## src/rtl/irq_request_ctrl.sv

```systemverilog
// irq_request_ctrl
//   Request front-end for the 8-to-3 priority encoder stage. Rising edges on
//   the request lines are latched into a pending register. The highest-index
//   pending line whose enable bit is set is presented to the consumer over a
//   valid/ack handshake. The serviced pending bit is cleared on ack.
//
// Ports
//   clk        system clock, rising edge
//   rst        asynchronous reset, active high
//   req_in     level request lines, synchronous to clk
//   mask_in    enable mask value (1 = line enabled)
//   mask_we    load mask_in into the mask register on the next edge
//   irq_ack    consumer acknowledge; ignored unless irq_valid is high
//   irq_valid  a selected request is being presented
//   irq_id     index of the presented request
//   pending    current pending register
//   mask       current mask register
//
// State | meaning
// IDLE  | nothing presented; select from pending & mask
// BUSY  | irq_id presented and held until acknowledged
module irq_request_ctrl #(
    parameter int N = 8,
    parameter int W = 3
) (
    input  logic         clk,
    input  logic         rst,
    input  logic [N-1:0] req_in,
    input  logic [N-1:0] mask_in,
    input  logic         mask_we,
    input  logic         irq_ack,
    output logic         irq_valid,
    output logic [W-1:0] irq_id,
    output logic [N-1:0] pending,
    output logic [N-1:0] mask
);

    typedef enum logic {
        IDLE = 1'b0,
        BUSY = 1'b1
    } state_t;

    state_t         state_q, state_d;
    logic [N-1:0]   req_prev_q;
    logic [N-1:0]   pending_q, pending_d;
    logic [N-1:0]   mask_q, mask_d;
    logic [W-1:0]   irq_id_q, irq_id_d;
    logic           irq_valid_q, irq_valid_d;

    logic [N-1:0]   req_edge;
    logic [N-1:0]   clr;
    logic [N-1:0]   sel;
    logic [W-1:0]   sel_id;

    assign req_edge = req_in & ~req_prev_q;
    assign sel      = pending_q & mask_q;

    // Highest index wins: later iterations overwrite earlier ones.
    always_comb begin
        sel_id = '0;
        for (int i = 0; i < N; i++) begin
            if (sel[i]) begin
                sel_id = W'(i);
            end
        end
    end

    // Set wins over clear so an edge arriving with the ack is not lost.
    always_comb begin
        clr = '0;
        if (state_q == BUSY && irq_ack) begin
            clr[irq_id_q] = 1'b1;
        end
        pending_d = (pending_q & ~clr) | req_edge;
    end

    assign mask_d = mask_we ? mask_in : mask_q;

    always_comb begin
        state_d     = state_q;
        irq_id_d    = irq_id_q;
        irq_valid_d = irq_valid_q;
        unique case (state_q)
            IDLE: begin
                irq_valid_d = 1'b0;
                if (sel != '0) begin
                    irq_id_d    = sel_id;
                    irq_valid_d = 1'b1;
                    state_d     = BUSY;
                end
            end
            BUSY: begin
                // No preemption: irq_id holds until the consumer acks.
                if (irq_ack) begin
                    irq_valid_d = 1'b0;
                    state_d     = IDLE;
                end
            end
            default: begin
                irq_valid_d = 1'b0;
                state_d     = IDLE;
            end
        endcase
    end

    always_ff @(posedge clk or posedge rst) begin
        if (rst) begin
            state_q     <= IDLE;
            req_prev_q  <= '0;
            pending_q   <= '0;
            mask_q      <= '0;
            irq_id_q    <= '0;
            irq_valid_q <= 1'b0;
        end else begin
            state_q     <= state_d;
            req_prev_q  <= req_in;
            pending_q   <= pending_d;
            mask_q      <= mask_d;
            irq_id_q    <= irq_id_d;
            irq_valid_q <= irq_valid_d;
        end
    end

    assign irq_valid = irq_valid_q;
    assign irq_id    = irq_id_q;
    assign pending   = pending_q;
    assign mask      = mask_q;

endmodule

```

## config.mk

```make
export PLATFORM = asap7
export DESIGN_NAME = irq_request_ctrl
export DESIGN_NICKNAME = d
export VERILOG_FILES = /design/src/rtl/irq_request_ctrl.sv
export SDC_FILE = /design/constraint.sdc
export NUM_CORES = 1
export LEC_CHECK = 0
export BUFFER_PORTS_ARGS = -buffer_cell BUFx2_ASAP7_75t_R
export CAP_MARGIN = 5
export CORE_MARGIN = 2.5
export CORE_UTILIZATION = 45
export CORNER = TC
export DETAILED_ROUTE_END_ITERATION = 12
export HOLD_SLACK_MARGIN = 6.0
export MAX_ROUTING_LAYER = M5
export PLACE_DENSITY = 0.83
export SETUP_SLACK_MARGIN = 15.0
export SLEW_MARGIN = 0
export SYNTH_ARGS = -nofsm -noshare
export SYNTH_HDL_FRONTEND = slang
export SYNTH_SLANG_ARGS = --single-unit
```

## constraint.sdc

```tcl
# times in ps, capacitances in fF
create_clock -name clk -period 290 [get_ports clk]
set_input_delay 14.5 -clock clk [delete_from_list [all_inputs] [get_ports clk]]
set_output_delay 14.5 -clock clk [all_outputs]
set_load 0.5 [all_outputs]
```

## asap7_excerpts/config.mk

```make
# Excerpt of asap7/config.mk
# A value set with ?= is a default, which the design's own settings replace.
export DONT_USE_CELLS          = *x1p*_ASAP7* *xp*_ASAP7*
export DONT_USE_CELLS          += SDF* ICG*
export PLACE_DENSITY ?= 0.60
export MIN_ROUTING_LAYER       ?= M2
export MIN_CLK_ROUTING_LAYER   ?= M4
export MAX_ROUTING_LAYER       ?= M7
```

## asap7_excerpts/tech.lef

```lef
# Excerpt of asap7/lef/asap7_tech_1x_201209.lef
LAYER M2
  TYPE ROUTING ;
  DIRECTION HORIZONTAL ;
  WIDTH 0.018 ;
  PITCH 0.045 0.036 ;
END M2
LAYER M3
  TYPE ROUTING ;
  DIRECTION VERTICAL ;
  PITCH 0.036 ;
  WIDTH 0.018 ;
END M3
LAYER M4
  TYPE ROUTING ;
  DIRECTION HORIZONTAL ;
  PITCH 0.048 ;
  WIDTH 0.024 ;
END M4
LAYER M5
  TYPE ROUTING ;
  DIRECTION VERTICAL ;
  PITCH 0.048 ;
  WIDTH 0.024 ;
END M5
LAYER M6
  TYPE ROUTING ;
  DIRECTION HORIZONTAL ;
  PITCH 0.064 ;
  WIDTH 0.032 ;
END M6
LAYER M7
  TYPE ROUTING ;
  DIRECTION VERTICAL ;
  PITCH 0.064 ;
  WIDTH 0.032 ;
  TYPE ROUTING ;
  DIRECTION VERTICAL ;
END M7
# Excerpt of asap7/lef/asap7sc7p5t_28_R_1x_220121a.lef
SITE asap7sc7p5t
  CLASS CORE ;
  SIZE 0.054 BY 0.270 ;
END asap7sc7p5t
```

## asap7_excerpts/setRC.tcl

```tcl
# Excerpt of asap7/setRC.tcl
# Resistance in kohm and capacitance in fF, per um of wire. Final timing uses extracted values instead.
set_layer_rc -layer M2 -resistance 4.62311E-02 -capacitance 1.84542E-01
set_layer_rc -layer M3 -resistance 3.63251E-02 -capacitance 1.53955E-01
set_layer_rc -layer M4 -resistance 2.03083E-02 -capacitance 1.89434E-01
set_layer_rc -layer M5 -resistance 1.93005E-02 -capacitance 1.71593E-01
set_layer_rc -layer M6 -resistance 1.18619E-02 -capacitance 1.76146E-01
set_layer_rc -layer M7 -resistance 1.25311E-02 -capacitance 1.47030E-01
set_wire_rc -signal -resistance 3.23151E-02 -capacitance 1.73323E-01
set_wire_rc -clock -resistance 5.13971E-02 -capacitance 1.44549E-01
```

## asap7_excerpts/cells.lib

```liberty
/* Excerpt of the cell library that the flow read, with its values unchanged. It holds, for a
   selection of cell families, the type with the most instances after synthesis (run 1). Some cells
   of the worst setup path after synthesis (run 1) are included. Delay tables are given for some
   arcs of that path. Units and nominal conditions, the same in each file, are given once.
   Everything else is left out. */
/* asap7/lib/NLDM/asap7sc7p5t_INVBUF_RVT_TT_nldm_220122.lib.gz */
library (asap7sc7p5t_INVBUF_RVT_TT_nldm_211120) {
  delay_model : table_lookup;
  capacitive_load_unit (1,ff);
  leakage_power_unit : "1pW";
  time_unit : "1ps";
  voltage_unit : "1V";
  nom_temperature : 25;
  nom_voltage : 0.7;
  operating_conditions (PVT_0P7V_25C) {
    process : 1;
    temperature : 25;
    voltage : 0.7;
  }
  cell (INVx1_ASAP7_75t_R) {
    area : 0.04374;
    leakage_power () {
      value : 51.1588;
    }
    pin (Y) {
      direction : output;
      function : "!A";
    }
    pin (A) {
      direction : input;
      capacitance : 0.619928;
    }
  }
}
/* asap7/lib/NLDM/asap7sc7p5t_OA_RVT_TT_nldm_211120.lib.gz */
library (asap7sc7p5t_OA_RVT_TT_nldm_211120) {
  lu_table_template (delay_template_7x7_x1) {
    variable_1 : input_net_transition;
    variable_2 : total_output_net_capacitance;
  }
  cell (OA21x2_ASAP7_75t_R) {
    area : 0.10206;
    leakage_power () {
      value : 177.822;
    }
    pin (Y) {
      direction : output;
      function : "(A1 * B) + (A2 * B)";
    }
    pin (A1) {
      direction : input;
      capacitance : 0.554684;
    }
    pin (A2) {
      direction : input;
      capacitance : 0.584891;
    }
    pin (B) {
      direction : input;
      capacitance : 0.572654;
    }
  }
  cell (OA31x2_ASAP7_75t_R) {
    area : 0.2187;
    pin (Y) {
      direction : output;
      function : "(A1 * B1) + (A2 * B1) + (A3 * B1)";
      timing () {
        related_pin : "A1";
        timing_sense : positive_unate;
        timing_type : combinational;
        cell_rise (delay_template_7x7_x1) {
          index_1 ("5, 10, 20, 40, 80, 160, 320");
          index_2 ("1.44, 2.88, 5.76, 11.52, 23.04, 46.08, 92.16");
          values ( \
            "27.7144, 31.7288, 38.4731, 50.5846, 73.7354, 119.524, 210.814", \
            "29.1432, 33.15, 39.908, 52.0268, 75.1708, 120.955, 212.251", \
            "32.2112, 36.2225, 42.9794, 55.0856, 78.2454, 124.036, 215.332", \
            "38.744, 42.7384, 49.4317, 61.4898, 84.6528, 130.454, 221.752", \
            "48.8589, 52.9174, 59.7729, 71.9929, 95.2222, 141.029, 232.328", \
            "63.0515, 67.3763, 74.3398, 86.5753, 109.792, 155.932, 247.204", \
            "82.9776, 87.7641, 95.0835, 107.47, 130.645, 176.516, 268.648" \
          );
        }
      }
    }
    pin (A1) {
      direction : input;
      capacitance : 0.881756;
    }
    pin (A2) {
      direction : input;
      capacitance : 0.886317;
    }
    pin (A3) {
      direction : input;
      capacitance : 1.06364;
    }
    pin (B1) {
      direction : input;
      capacitance : 0.5018;
    }
  }
}
/* asap7/lib/NLDM/asap7sc7p5t_SEQ_RVT_TT_nldm_220123.lib */
library (asap7sc7p5t_SEQ_RVT_TT_nldm_220123) {
  lu_table_template (delay_template_7x7) {
    variable_1 : input_net_transition;
    variable_2 : total_output_net_capacitance;
  }
  cell (DFFASRHQNx1_ASAP7_75t_R) {
    area : 0.37908;
    leakage_power () {
      value : 288.555;
    }
    pin (QN) {
      direction : output;
      function : "IQN";
      timing () {
        related_pin : "CLK";
        timing_sense : non_unate;
        timing_type : rising_edge;
        cell_rise (delay_template_7x7) {
          index_1 ("5, 10, 20, 40, 80, 160, 320");
          index_2 ("0.72, 1.44, 2.88, 5.76, 11.52, 23.04, 46.08");
          values ( \
            "51.286, 56.4726, 65.0016, 79.1087, 103.387, 149.391, 240.437", \
            "53.0107, 58.1956, 66.7304, 80.8384, 105.117, 151.12, 242.151", \
            "56.3661, 61.5683, 70.0939, 84.197, 108.496, 154.343, 245.679", \
            "61.9452, 67.1315, 75.668, 89.7751, 114.05, 160.054, 251.087", \
            "69.8395, 75.034, 83.5705, 97.6775, 121.97, 167.944, 259.157", \
            "80.5917, 85.7686, 94.3048, 108.414, 132.658, 178.637, 269.669", \
            "94.6007, 99.7828, 108.309, 122.414, 146.703, 192.672, 283.54" \
          );
        }
      }
    }
    pin (CLK) {
      direction : input;
      capacitance : 0.462899;
    }
    pin (D) {
      direction : input;
      capacitance : 0.561679;
    }
    pin (RESETN) {
      direction : input;
      capacitance : 0.73979;
    }
    pin (SETN) {
      direction : input;
      capacitance : 1.07945;
    }
    ff (IQN,IQNN) {
      clear : "!SETN";
      clocked_on : "CLK";
      next_state : "!D";
      preset : "!RESETN";
    }
  }
}
/* asap7/lib/NLDM/asap7sc7p5t_SIMPLE_RVT_TT_nldm_211120.lib.gz */
library (asap7sc7p5t_SIMPLE_RVT_TT_nldm_211120) {
  lu_table_template (delay_template_7x7_x1) {
    variable_1 : input_net_transition;
    variable_2 : total_output_net_capacitance;
  }
  cell (NAND2x1_ASAP7_75t_R) {
    area : 0.08748;
    leakage_power () {
      value : 91.2355;
    }
    pin (Y) {
      direction : output;
      function : "(!A) + (!B)";
    }
    pin (A) {
      direction : input;
      capacitance : 0.990183;
    }
    pin (B) {
      direction : input;
      capacitance : 0.990331;
    }
  }
  cell (OR4x2_ASAP7_75t_R) {
    area : 0.11664;
    pin (Y) {
      direction : output;
      function : "(A) + (B) + (C) + (D)";
      timing () {
        related_pin : "C";
        timing_sense : positive_unate;
        timing_type : combinational;
        cell_fall (delay_template_7x7_x1) {
          index_1 ("5, 10, 20, 40, 80, 160, 320");
          index_2 ("1.44, 2.88, 5.76, 11.52, 23.04, 46.08, 92.16");
          values ( \
            "44.7413, 49.4494, 56.8779, 68.85, 89.5231, 127.888, 203.012", \
            "45.8461, 50.5605, 57.9563, 69.9492, 90.625, 128.997, 204.112", \
            "47.8469, 52.5477, 59.9689, 71.9651, 92.6426, 131.021, 206.156", \
            "51.6938, 56.399, 63.8025, 75.8111, 96.4744, 134.856, 209.976", \
            "58.6357, 63.4985, 71.0596, 83.1604, 103.912, 142.257, 217.397", \
            "69.1344, 74.1468, 81.9923, 94.4031, 115.527, 154.261, 229.471", \
            "85.9648, 91.3487, 99.5833, 112.574, 134.022, 172.977, 248.515" \
          );
        }
      }
    }
    pin (A) {
      direction : input;
      capacitance : 0.594252;
    }
    pin (B) {
      direction : input;
      capacitance : 0.551577;
    }
    pin (C) {
      direction : input;
      capacitance : 0.548324;
    }
    pin (D) {
      direction : input;
      capacitance : 0.565738;
    }
  }
}
```

-- Use of the excerpt's cells after synthesis (run 1)
- instances and area (cell ; count ; area (sq um)):
    DFFASRHQNx1 ; 29 ; 10.993
    INVx1 ; 28 ; 1.225
    OA21x2 ; 11 ; 1.123
    NAND2x1 ; 10 ; 0.875
    OA31x2 ; 1 ; 0.219
    OR4x2 ; 1 ; 0.117
    types not in the excerpt (18) ; 40 ; 4.389
    all cells ; 120 ; 18.939

-- Cell delays on the worst setup path before layout (run 1)
Ideal clock, no wire load.
- kind: register -> register
- clock arrival at the launching flip-flop: 0.0 ps
- arc by arc (cell ; pins ; edges ; input transition (ps) ; load (fF) ; arc delay (ps)):
    DFFASRHQNx1 ; CLK->QN ; rise->rise ; 0.0 ; 2.85 ; 63.1
    OAI22x1 ; A2->Y ; rise->fall ; 39.0 ; 2.21 ; 23.1
    OR4x2 ; C->Y ; fall->fall ; 27.2 ; 3.18 ; 54.7
    NAND2x2 ; B->Y ; fall->rise ; 23.7 ; 3.65 ; 19.6
    OA31x2 ; A1->Y ; rise->rise ; 23.6 ; 0.56 ; 30.9
- data arrival time: 191.5 ps
- data required time: 271.0 ps
- path slack: 79.5 ps

==> qor.csv, run 1 <==
metric,value,unit
fp.dieH,11.5,um
r2r_end,irq_id[0],
fp.dieW,11.5,um
yosysSeqAreaShare,58.0,%
critical_path_class,reg -> reg,
ios,40,
cts-resized-gates,0,
irDropWorstVdd,4880,uV
synth_ff_type,DFFASRHQNx1,
synth_xor_xnor_area_share,0,%
grt_util_all_layers,5.55,%
synth-simple-area-share,11.6,%
viasPerCell,5.41,
drt_first_pass_iters,4,
route.detailed.drc,0,
hold_start,mask_in[4],
synth_cell_types,24,
cap_violations,0,
max_freq,4.45,GHz
final_layout_size_suffix_gt1_share,45.4,%
syn_avg_cell_area,0.158,um^2
final.setup.tns,0,ps
clk_latency,49,ps
pre_cts_ws,71.8,ps
fin_nets,248,
ys_warn_count,1,
status,"finished, final reports clean",
die-area,132,um^2
fin_ws,65.4,ps
grt_max_degree,30,
synthTopCellsByCount,"DFFASRHQNx1 (29), INVx1 (28), OA21x2 (11)",
syn_area,18.9,um^2
wl_per_cell,1.65,um
rsz0062_at_grt,false,
cts.sinks,29,
required,322,ps
fp.coreArea,39.9,um^2
netlist_instances,120,
numCtsBuffers,5,
total_power,398,uW
initial_core_util,47.5,%
slew_viol_final,0,
timing.slew.headroom,24.5,%
clk_pin_slew,26,ps
dr.first_iter.drc_count,8,
num_vias,1488,
cts_tree,built,
ys_async_sr_fraction,100,%
synth_most_common_cell,DFFASRHQNx1,
grt_pass1_vias,1464,
min_period_over_period,77.4,%
yosys-top-cells-area,"DFFASRHQNx1 (58%), INVx1 (6.5%), OA21x2 (5.9%), AO22x1 (4.8%), NAND2x1 (4.6%)",
yosysTopAreaCell,DFFASRHQNx1,
setup_viol,0,
reg2reg_depth,4,
cp-start-kind,register,
portBuffers,39,
area_growth,46.2,%
whs_endpoint,mask[4],
ctsRootBufferMaster,BUFx2,
hold_viol_final,0,
hp-class,in -> reg,
grt_pass1_wl,717,um
r2r-start,mask[3],
overflow,0,
synthAdderAreaFrac,0,%
min_period,225,ps
holdWs,8.48,ps
hpwl,347,um
fin_skew,4.33,ps
tightest_slew,242,ps
worstSetupEndpointType,register,
clk_path_buf_depth,2,
insertedDiodeCount,0,
synth-compound-area-share,21.5,%
num_rows,23,
synth_seq_cells,29,
final_area,27.7,um^2
gp_congestion,0.580,
ff2ff_setup_slack,65,ps
h-tree-depth,2,
power_density,14400,nW/um^2
synth_comb_area_leader,compound AO/OA/AOI/OAI gates,
routed_wl,454,um
crit_fanout,4,
synth_top_area_share,58.0,%
p_leak,18.3,nW
arrival,257,ps
worstHoldPathCells,5,
place_area,24.1,um^2
antenna_left,0,
[cell usage in the layout (no fill, tap or decap), drive strengths merged]
cell type	n
OA222	1
AO21	5
OR4	2
AO32	1
INV	30
OA22	1
OA31	1
AO22	7
DFFASRHQN	29
NAND2	11
OA21	11
NOR2	1
OR3	5
OAI22	4
TIEHI	29
BUF	84
OA211	1
OAI21	2
OR5	3
OR2	1
[where the power goes]
part           internal [mW]  switching, mW
clock                 0.0547         0.0390
sequential             0.142         0.0241
combinational         0.0719         0.0662
total                  0.268          0.129
[worst max path at each step]
stage | from | endpoint
finish | mask[3] | irq_id[0]
global route | mask[3] | irq_id[0]
CTS | mask[3] | irq_id[0]
detailed placement | mask[3] | irq_id[0]
global placement | mask[3] | irq_id[0]
floorplan | mask[3] | irq_id[0]
[stage by stage]
step                utilization, %  instances
global route                  69.4        275
finish                        69.4        275
global placement              60.5        231
floorplan                        -        148
CTS                           69.2        274
detailed placement            60.5        231
[kinds of logic after synthesis]
logic type | count (synthesis)
AOI/OAI and AO/OA | 34
buffers and inverters | 33
DFF | 29
and+or+nand+nor | 23
other | 1
[timing repair]
action | 4_1_cts | 5_1_grt
hold buffers | 35 | 1
endpoints found under the hold margin | 26 | 1
setup buffers | 0 | 0
[area by class of cell]
cell class              instances  area, um^2
multi-input cells              57        6.27
tie cells                      29        1.27
flip-flops and latches         29        11.0
well taps                      46        1.34
inverters                      30        1.34
repair buffers                 76        5.55
clock buffers                   8       0.919
fillers                       200        12.2
[sequential cells by signal (all words and copies together) (netlist names)]
| register | count |
|---|---|
| req_prev_q | 8 |
| irq_id | 3 |
| state_q | 1 |
| irq_valid | 1 |
| mask | 8 |
| pending | 8 |
[layer usage]
metal,track usage (%),wire length (um),vias up,part of all wire (%)
M7,-,0,-,0
M6,-,0,0,0
M5,1.86,23,0,5.1
M4,2.90,59,21,13
M3,8.60,221,87,49
M2,7.49,150,797,33
M1,-,-,583,-
[worst max-delay path: stages (launching register included)]
cell         delay [ps]
DFFASRHQNx1          73
OAI22x1              24
OR4x2                56
NAND2x2              21
OA31x2               33
Power figures use the tool's default switching activity.
==> run 2: changes to the inputs <==
- ABC_AREA: unset -> 1
- clock period: 290 -> 230 ps (I/O delays scaled with it)
==> run 2 against run 1 <==
Compared with the run above:
- combinational power grew 96%
- via count increased by 8.6%
- critical endpoint is now irq_valid
- register-to-register slack lost 48 ps
- utilization grew 6.1 points
- synthesized cell count is 4.2% higher
- final cell count increased by 11%
- clock power is 28% higher
- area after synthesis grew 2.6%
- non-clock buffer count grew 24
- global-route usage is 0.42 points higher
- die area is 1.5% higher
==> qor.csv, run 2 <==
metric,value,unit,change
ctsRootBufferMaster,BUFx2,,unchanged
hpwl,356,um,was 347 um
yosys-top-cells-area,"DFFASRHQNx1 (57%), AO21x1 (7.2%), AOI21x1 (7.2%), NOR2x1 (6.8%), NOR2x2 (6.8%)",,"was DFFASRHQNx1 (58%), INVx1 (6.5%), OA21x2 (5.9%), AO22x1 (4.8%), NAND2x1 (4.6%)"
fp.dieW,11.6,um,was 11.5 um
yosysTopAreaCell,DFFASRHQNx1,,unchanged
path_buf_inv,1,,was 0
ys_warn_count,1,,unchanged
wl_per_cell,1.63,um,was 1.65 um
cp-start-kind,register,,unchanged
timing.slew.headroom,72.2,%,was 24.5%
total_power,611,uW,was 398 uW
area_growth,56.3,%,was 46.2%
p_leak,21.0,nW,was 18.3 nW
ys_async_sr_fraction,100,%,unchanged
synth_most_common_cell,DFFASRHQNx1,,unchanged
fin_ws,17.4,ps,was 65.4 ps
numCtsBuffers,5,,unchanged
slew_viol_final,0,,unchanged
slowest_delay,76,ps,was 73 ps
num_rows,23,,unchanged
fp.dieH,11.6,um,was 11.5 um
gp_congestion,0.557,,was 0.580
syn_avg_cell_area,0.155,um^2,was 0.158 um^2
synth_cell_types,19,,was 24
antenna_left,0,,unchanged
power_density,20100,nW/um^2,was 14400 nW/um^2
cts_tree,built,,unchanged
synth_top_area_share,56.6,%,was 58.0%
synth_ff_type,DFFASRHQNx1,,unchanged
final_area,30.4,um^2,was 27.7 um^2
place_area,25.0,um^2,was 24.1 um^2
grt_util_all_layers,5.97,%,was 5.55%
die-area,134,um^2,was 132 um^2
irDropWorstVdd,6840,uV,was 4880 uV
slowest_stage,DFFASRHQNx1,,unchanged
fin_nets,278,,was 248
fin_cells,305,,was 275
min_period,213,ps,was 225 ps
min_period_over_period,92.4,%,was 77.4%
final.setup.tns,0,ps,unchanged
tightest_slew,89.0,ps,was 242 ps
num_vias,1616,,was 1488
fin_skew,4.61,ps,was 4.33 ps
portBuffers,39,,unchanged
insertedDiodeCount,0,,unchanged
max_freq,4.70,GHz,was 4.45 GHz
required,263,ps,was 322 ps
syn_area,19.4,um^2,was 18.9 um^2
crit_top_cell,NOR2x2,,
synthTopCellsByCount,"DFFASRHQNx1 (29), INVx1 (23), AO21x1 (16)",,"was DFFASRHQNx1 (29), INVx1 (28), OA21x2 (11)"
critPathTopFamily,flip-flops,,was simple AND/OR/NAND/NOR gates
layout_common_cells,"BUFx2 (87), DFFASRHQNx1 (29), TIEHIx1 (29)",,"was BUFx2 (80), DFFASRHQNx1 (29), TIEHIx1 (29)"
hp-class,in -> async,,was in -> reg
arrival,246,ps,was 257 ps
hold_viol_final,0,,unchanged
synth_seq_cells,29,,unchanged
final_common_cell,BUFx2,,unchanged
status,"finished, final reports clean",,unchanged
dp_cells,239,,was 231
initial_core_util,48.3,%,was 47.5%
cap_violations,0,,unchanged
path_cells,NOR2x2 > NOR2x2 > AOI21x1 > INVx4 > NAND2x2 > AO21x2,,was OAI22x1 > OR4x2 > NAND2x2 > OA31x2
yosysSeqAreaShare,56.6,%,was 58.0%
final_layout_size_suffix_gt1_share,47.9,%,was 45.4%
cts.sinks,29,,unchanged
worstSetupEndpointType,register,,unchanged
viasPerCell,5.30,,was 5.41
ios,40,,unchanged
routed_wl,496,um,was 454 um
clk_latency,50,ps,was 49 ps
fp.coreArea,40.2,um^2,was 39.9 um^2
clk_path_buf_depth,2,,unchanged
drt_first_pass_iters,3,,was 4
clk_pin_slew,27,ps,was 26 ps
rsz0062_at_grt,true,,was false
dr.first_iter.drc_count,69,,was 8
pre_cts_ws,15.5,ps,was 71.8 ps
h-tree-depth,2,,unchanged
overflow,0,,unchanged
route.detailed.drc,0,,unchanged
grt_pass1_vias,1560,,was 1464
critical_path_class,reg -> reg,,unchanged
crit_fanout,5,,was 4
grt_max_degree,30,,unchanged
netlist_instances,125,,was 120
grt_pass1_wl,776,um,was 717 um
nFillCells,188,,was 200
setup_viol,0,,unchanged
-- run 2: cell types whose count changed in the layout (fill, tap and decap cells not counted), moves of 4 or more --
cell	before	now
BUFx3	1	17
NOR2x1	1	15
AOI21x1	0	12
AO21x1	5	16
OA21x2	11	0
NAND2x1	10	1
NOR2x2	0	9
BUFx2	80	87
AO22x1	7	1
INVx1	28	23
OAI22x1	4	0
OR3x1	5	1
-- run 2: tightest hold or removal path, cell delays in order --
cell and delay, ps:
BUFx2 15, BUFx2 17, INVx1 7, BUFx3 42
-- run 2: timing repair --
item,CTS,global route
hold buffers,42,1
setup buffers,10,5
setup endpoints to repair,1,1
pin swaps,0,4
gates resized for setup,0,0
hold endpoints to repair,55,1
-- run 2: kinds of logic (layout without fill, tap and decap cells) --
group	count (synthesis)	in the layout	synth area share, %
compound gates	35	35	18.6
buf+inv	29	135	7.28
flops	29	29	56.6
other cells	1	29	0.225
simple gates	31	31	17.3
-- run 2: report_power, final --
group	total, mW	internal [mW]	switching (mW)	leakage (nW)
registers	0.221	0.183	0.0378	5.39
clock network	0.120	0.0690	0.0513	1.13
logic	0.270	0.132	0.137	14.5
total	0.611	0.385	0.226	21.0
-- run 2: cell type report --
class | count | area, um^2 | share of cell area (%)
repair buffers | 100 | 7.61 | 25.0
flip-flops and latches | 29 | 11.0 | 36.2
clock buffers | 8 | 0.919 | 3.02
well taps | 46 | 1.34 | 4.41
inverters | 27 | 1.27 | 4.17
multi-input cells | 66 | 6.98 | 23.0
tie cells | 29 | 1.27 | 4.17
-- run 2: final timing paths --
| kind | start | endpoint | slack, ps | depth (start not counted) |
|---|---|---|---|---|
| worst max-delay path | mask[4] | irq_valid | 17 | 6 |
| worst min-delay path | rst | mask[2] | 8 | 4 |
| worst max register to register | mask[4] | irq_valid | 17 | 6 |
| worst min register to register | req_prev_q[0] | pending[0] | 58 | 1 |
| max in group asynchronous | rst | mask[5] | 193 | 4 |
| min in group clk | req_in[6] | req_prev_q[6] | 9 | 4 |
-- run 2: stage by stage --
step | util, % | hold slack (ps)
2_1_floorplan | - | 1.12
3_3_place_gp | 62.0 | 18.2
3_5_place_dp | 62.0 | 18.3
4_1_cts | 74.1 | 6.44
5_1_grt | 75.5 | 6.03
6_report | 75.5 | 7.63
-- run 2: per-layer routing --
layer	track usage [%]	share of wire, %	wire length, um	vias up
M6	-	0	0	0
M5	2.29	7.5	37	0
M7	-	0	0	-
M3	9.54	51	251	97
M4	3.28	13	65	29
M2	7.37	28	141	869
M1	-	-	-	621
==> run 3: changes to the inputs <==
- clock period: 230 -> 200 ps (I/O delays scaled with it)
==> run 3 against run 2 <==
Compared with the run above:
- the flow now finishes with violations (setup timing)
- non-clock buffer count increased by 39
- register-to-register slack got worse by 28 ps
- sequential cell count unchanged
- die area unchanged
- worst hold slack got worse by 1.2 ps
- count of clock-buffer cells in the layout decreased by 1
- global-route usage increased by 0.93 points
- sequential power increased by 11%
- critical path type unchanged
==> qor.csv, run 3 (same netlist as run 2, synthesis figures left out) <==
metric,value,unit,change
setup_viol,3,,was 0
path_buf_inv,1,,unchanged
fp.dieW,11.6,um,unchanged
slew_viol_final,0,,unchanged
r2r_end,irq_valid,,unchanged
total_power,766,uW,was 611 uW
r2r-start,pending[5],,was mask[4]
h-tree-depth,2,,unchanged
final_area,33.9,um^2,was 30.4 um^2
irDropWorstVdd,7040,uV,was 6840 uV
fin_skew,4.53,ps,was 4.61 ps
hold_start,mask_we,,
ff2ff_setup_slack,-10,ps,was 17 ps
arrival,244,ps,was 246 ps
place_area,26.6,um^2,was 25.0 um^2
power_density,22600,nW/um^2,was 20100 nW/um^2
grt_util_all_layers,6.90,%,was 5.97%
status,finished with violations,,"was finished, final reports clean"
num_rows,23,,unchanged
wl_m4,56,um,was 65 um
clk_pin_slew,30,ps,was 27 ps
p_leak,26.2,nW,was 21.0 nW
gp_congestion,0.561,,was 0.557
worstSetupEndpointType,register,,unchanged
grt_max_degree,30,,unchanged
critical_path_class,reg -> reg,,unchanged
cts_tree,built,,unchanged
final_common_cell,BUFx2,,unchanged
min_period,210,ps,was 213 ps
top_layer_used,M5,,unchanged
numCtsBuffers,5,,unchanged
timing.slew.headroom,72.7,%,was 72.2%
fin_nets,317,,was 278
fin_ws,-10.3,ps,was 17.4 ps
hold_viol_final,0,,unchanged
reg2reg_depth,6,,unchanged
slowest_stage,DFFASRHQNx1,,unchanged
crit_fanout,5,,unchanged
area_growth,74.6,%,was 56.3%
tightest_slew,87.4,ps,was 89.0 ps
required,234,ps,was 263 ps
num_vias,1760,,was 1616
ios,40,,unchanged
antenna_left,0,,unchanged
crit_start,pending[5],,was mask[4]
insertedDiodeCount,0,,unchanged
fp.coreArea,40.2,um^2,unchanged
slowest_delay,75,ps,was 76 ps
worstHoldPathCells,2,,
grt_pass1_vias,1796,,was 1560
clk_latency,51,ps,was 50 ps
holdWs,6.40,ps,was 7.63 ps
overflow,0,,unchanged
dr_wl_m3,311,um,was 251 um
cp-start-kind,register,,unchanged
fin_util,84.3,%,was 75.5%
wl_per_cell,1.66,um,was 1.63 um
final.setup.tns,-22.4,ps,was 0 ps
rsz0062_at_grt,true,,unchanged
violations,setup timing,,
cap_violations,0,,unchanged
crit_top_cell,NOR2x2,,unchanged
viasPerCell,5.12,,was 5.30
fp.dieH,11.6,um,unchanged
critPathTopFamily,flip-flops,,unchanged
whs_endpoint,mask[2],,
wl_m2,165,um,was 141 um
portBuffers,39,,unchanged
final_layout_size_suffix_gt1_share,60.1,%,was 47.9%
hp-class,in -> reg,,was in -> async
routed_wl,572,um,was 496 um
min_period_over_period,105,%,was 92.4%
layout_common_cells,"BUFx2 (85), BUFx3 (57), DFFASRHQNx1 (29), TIEHIx1 (29), INVx2 (18)",,"was BUFx2 (87), DFFASRHQNx1 (29), TIEHIx1 (29)"
path_cells,NOR2x2 > NOR2x2 > AOI21x1 > INVx4 > NAND2x2 > AO21x2,,unchanged
clk_path_buf_depth,2,,unchanged
initial_core_util,48.3,%,unchanged
hpwl,364,um,was 356 um
drt_first_pass_iters,4,,was 3
fin_cells,344,,was 305
cts.sinks,29,,unchanged
dp_cells,258,,was 239
max_freq,4.76,GHz,was 4.70 GHz
dr.first_iter.drc_count,34,,was 69
nFillCells,145,,was 188
ctsRootBufferMaster,BUFx2,,unchanged
route.detailed.drc,0,,unchanged
pre_cts_ws,-5.77,ps,was 15.5 ps
grt_pass1_wl,885,um,was 776 um
die-area,134,um^2,unchanged
-- run 3: where the power goes --
group	switching [mW]	total, mW	internal (mW)	leakage [nW]
combinational	0.190	0.409	0.219	20.1
sequential	0.0358	0.246	0.211	5.39
clock	0.0614	0.110	0.0489	0.725
-- run 3: how the worst max path moves through the flow --
stage                endpoint  cells past startpoint
floorplan           irq_valid                      6
global placement    irq_valid                      6
detailed placement  irq_valid                      6
CTS                 irq_valid                      6
global route        irq_valid                      6
finish              irq_valid                      6
-- run 3: layer usage --
layer  track usage, %  up-vias
M1                  -      699
M2               8.35      926
M3               11.9      102
M4               3.16       33
M5               2.38        0
M6                  -        0
M7                  -        -
-- run 3: repair_timing --
action | 4_1_cts | 5_1_grt
hold buffers | 51 | 5
endpoints found under the hold margin | 55 | 5
pin swaps | 5 | 2
setup endpoints to repair | 21 | 26
setup buffers | 17 | 9
resized for setup | 25 | 7
-- run 3: layout make-up --
cell class              instances  area (um^2)  area share [%]
clock buffers                   7        0.612            1.80
inverters                      27         1.49            4.38
clock inverters                 1       0.0729           0.215
well taps                      46         1.34            3.95
flip-flops and latches         29         11.0            32.4
multi-input cells              66         7.00            20.6
repair buffers                139         11.2            32.9
tie cells                      29         1.27            3.74
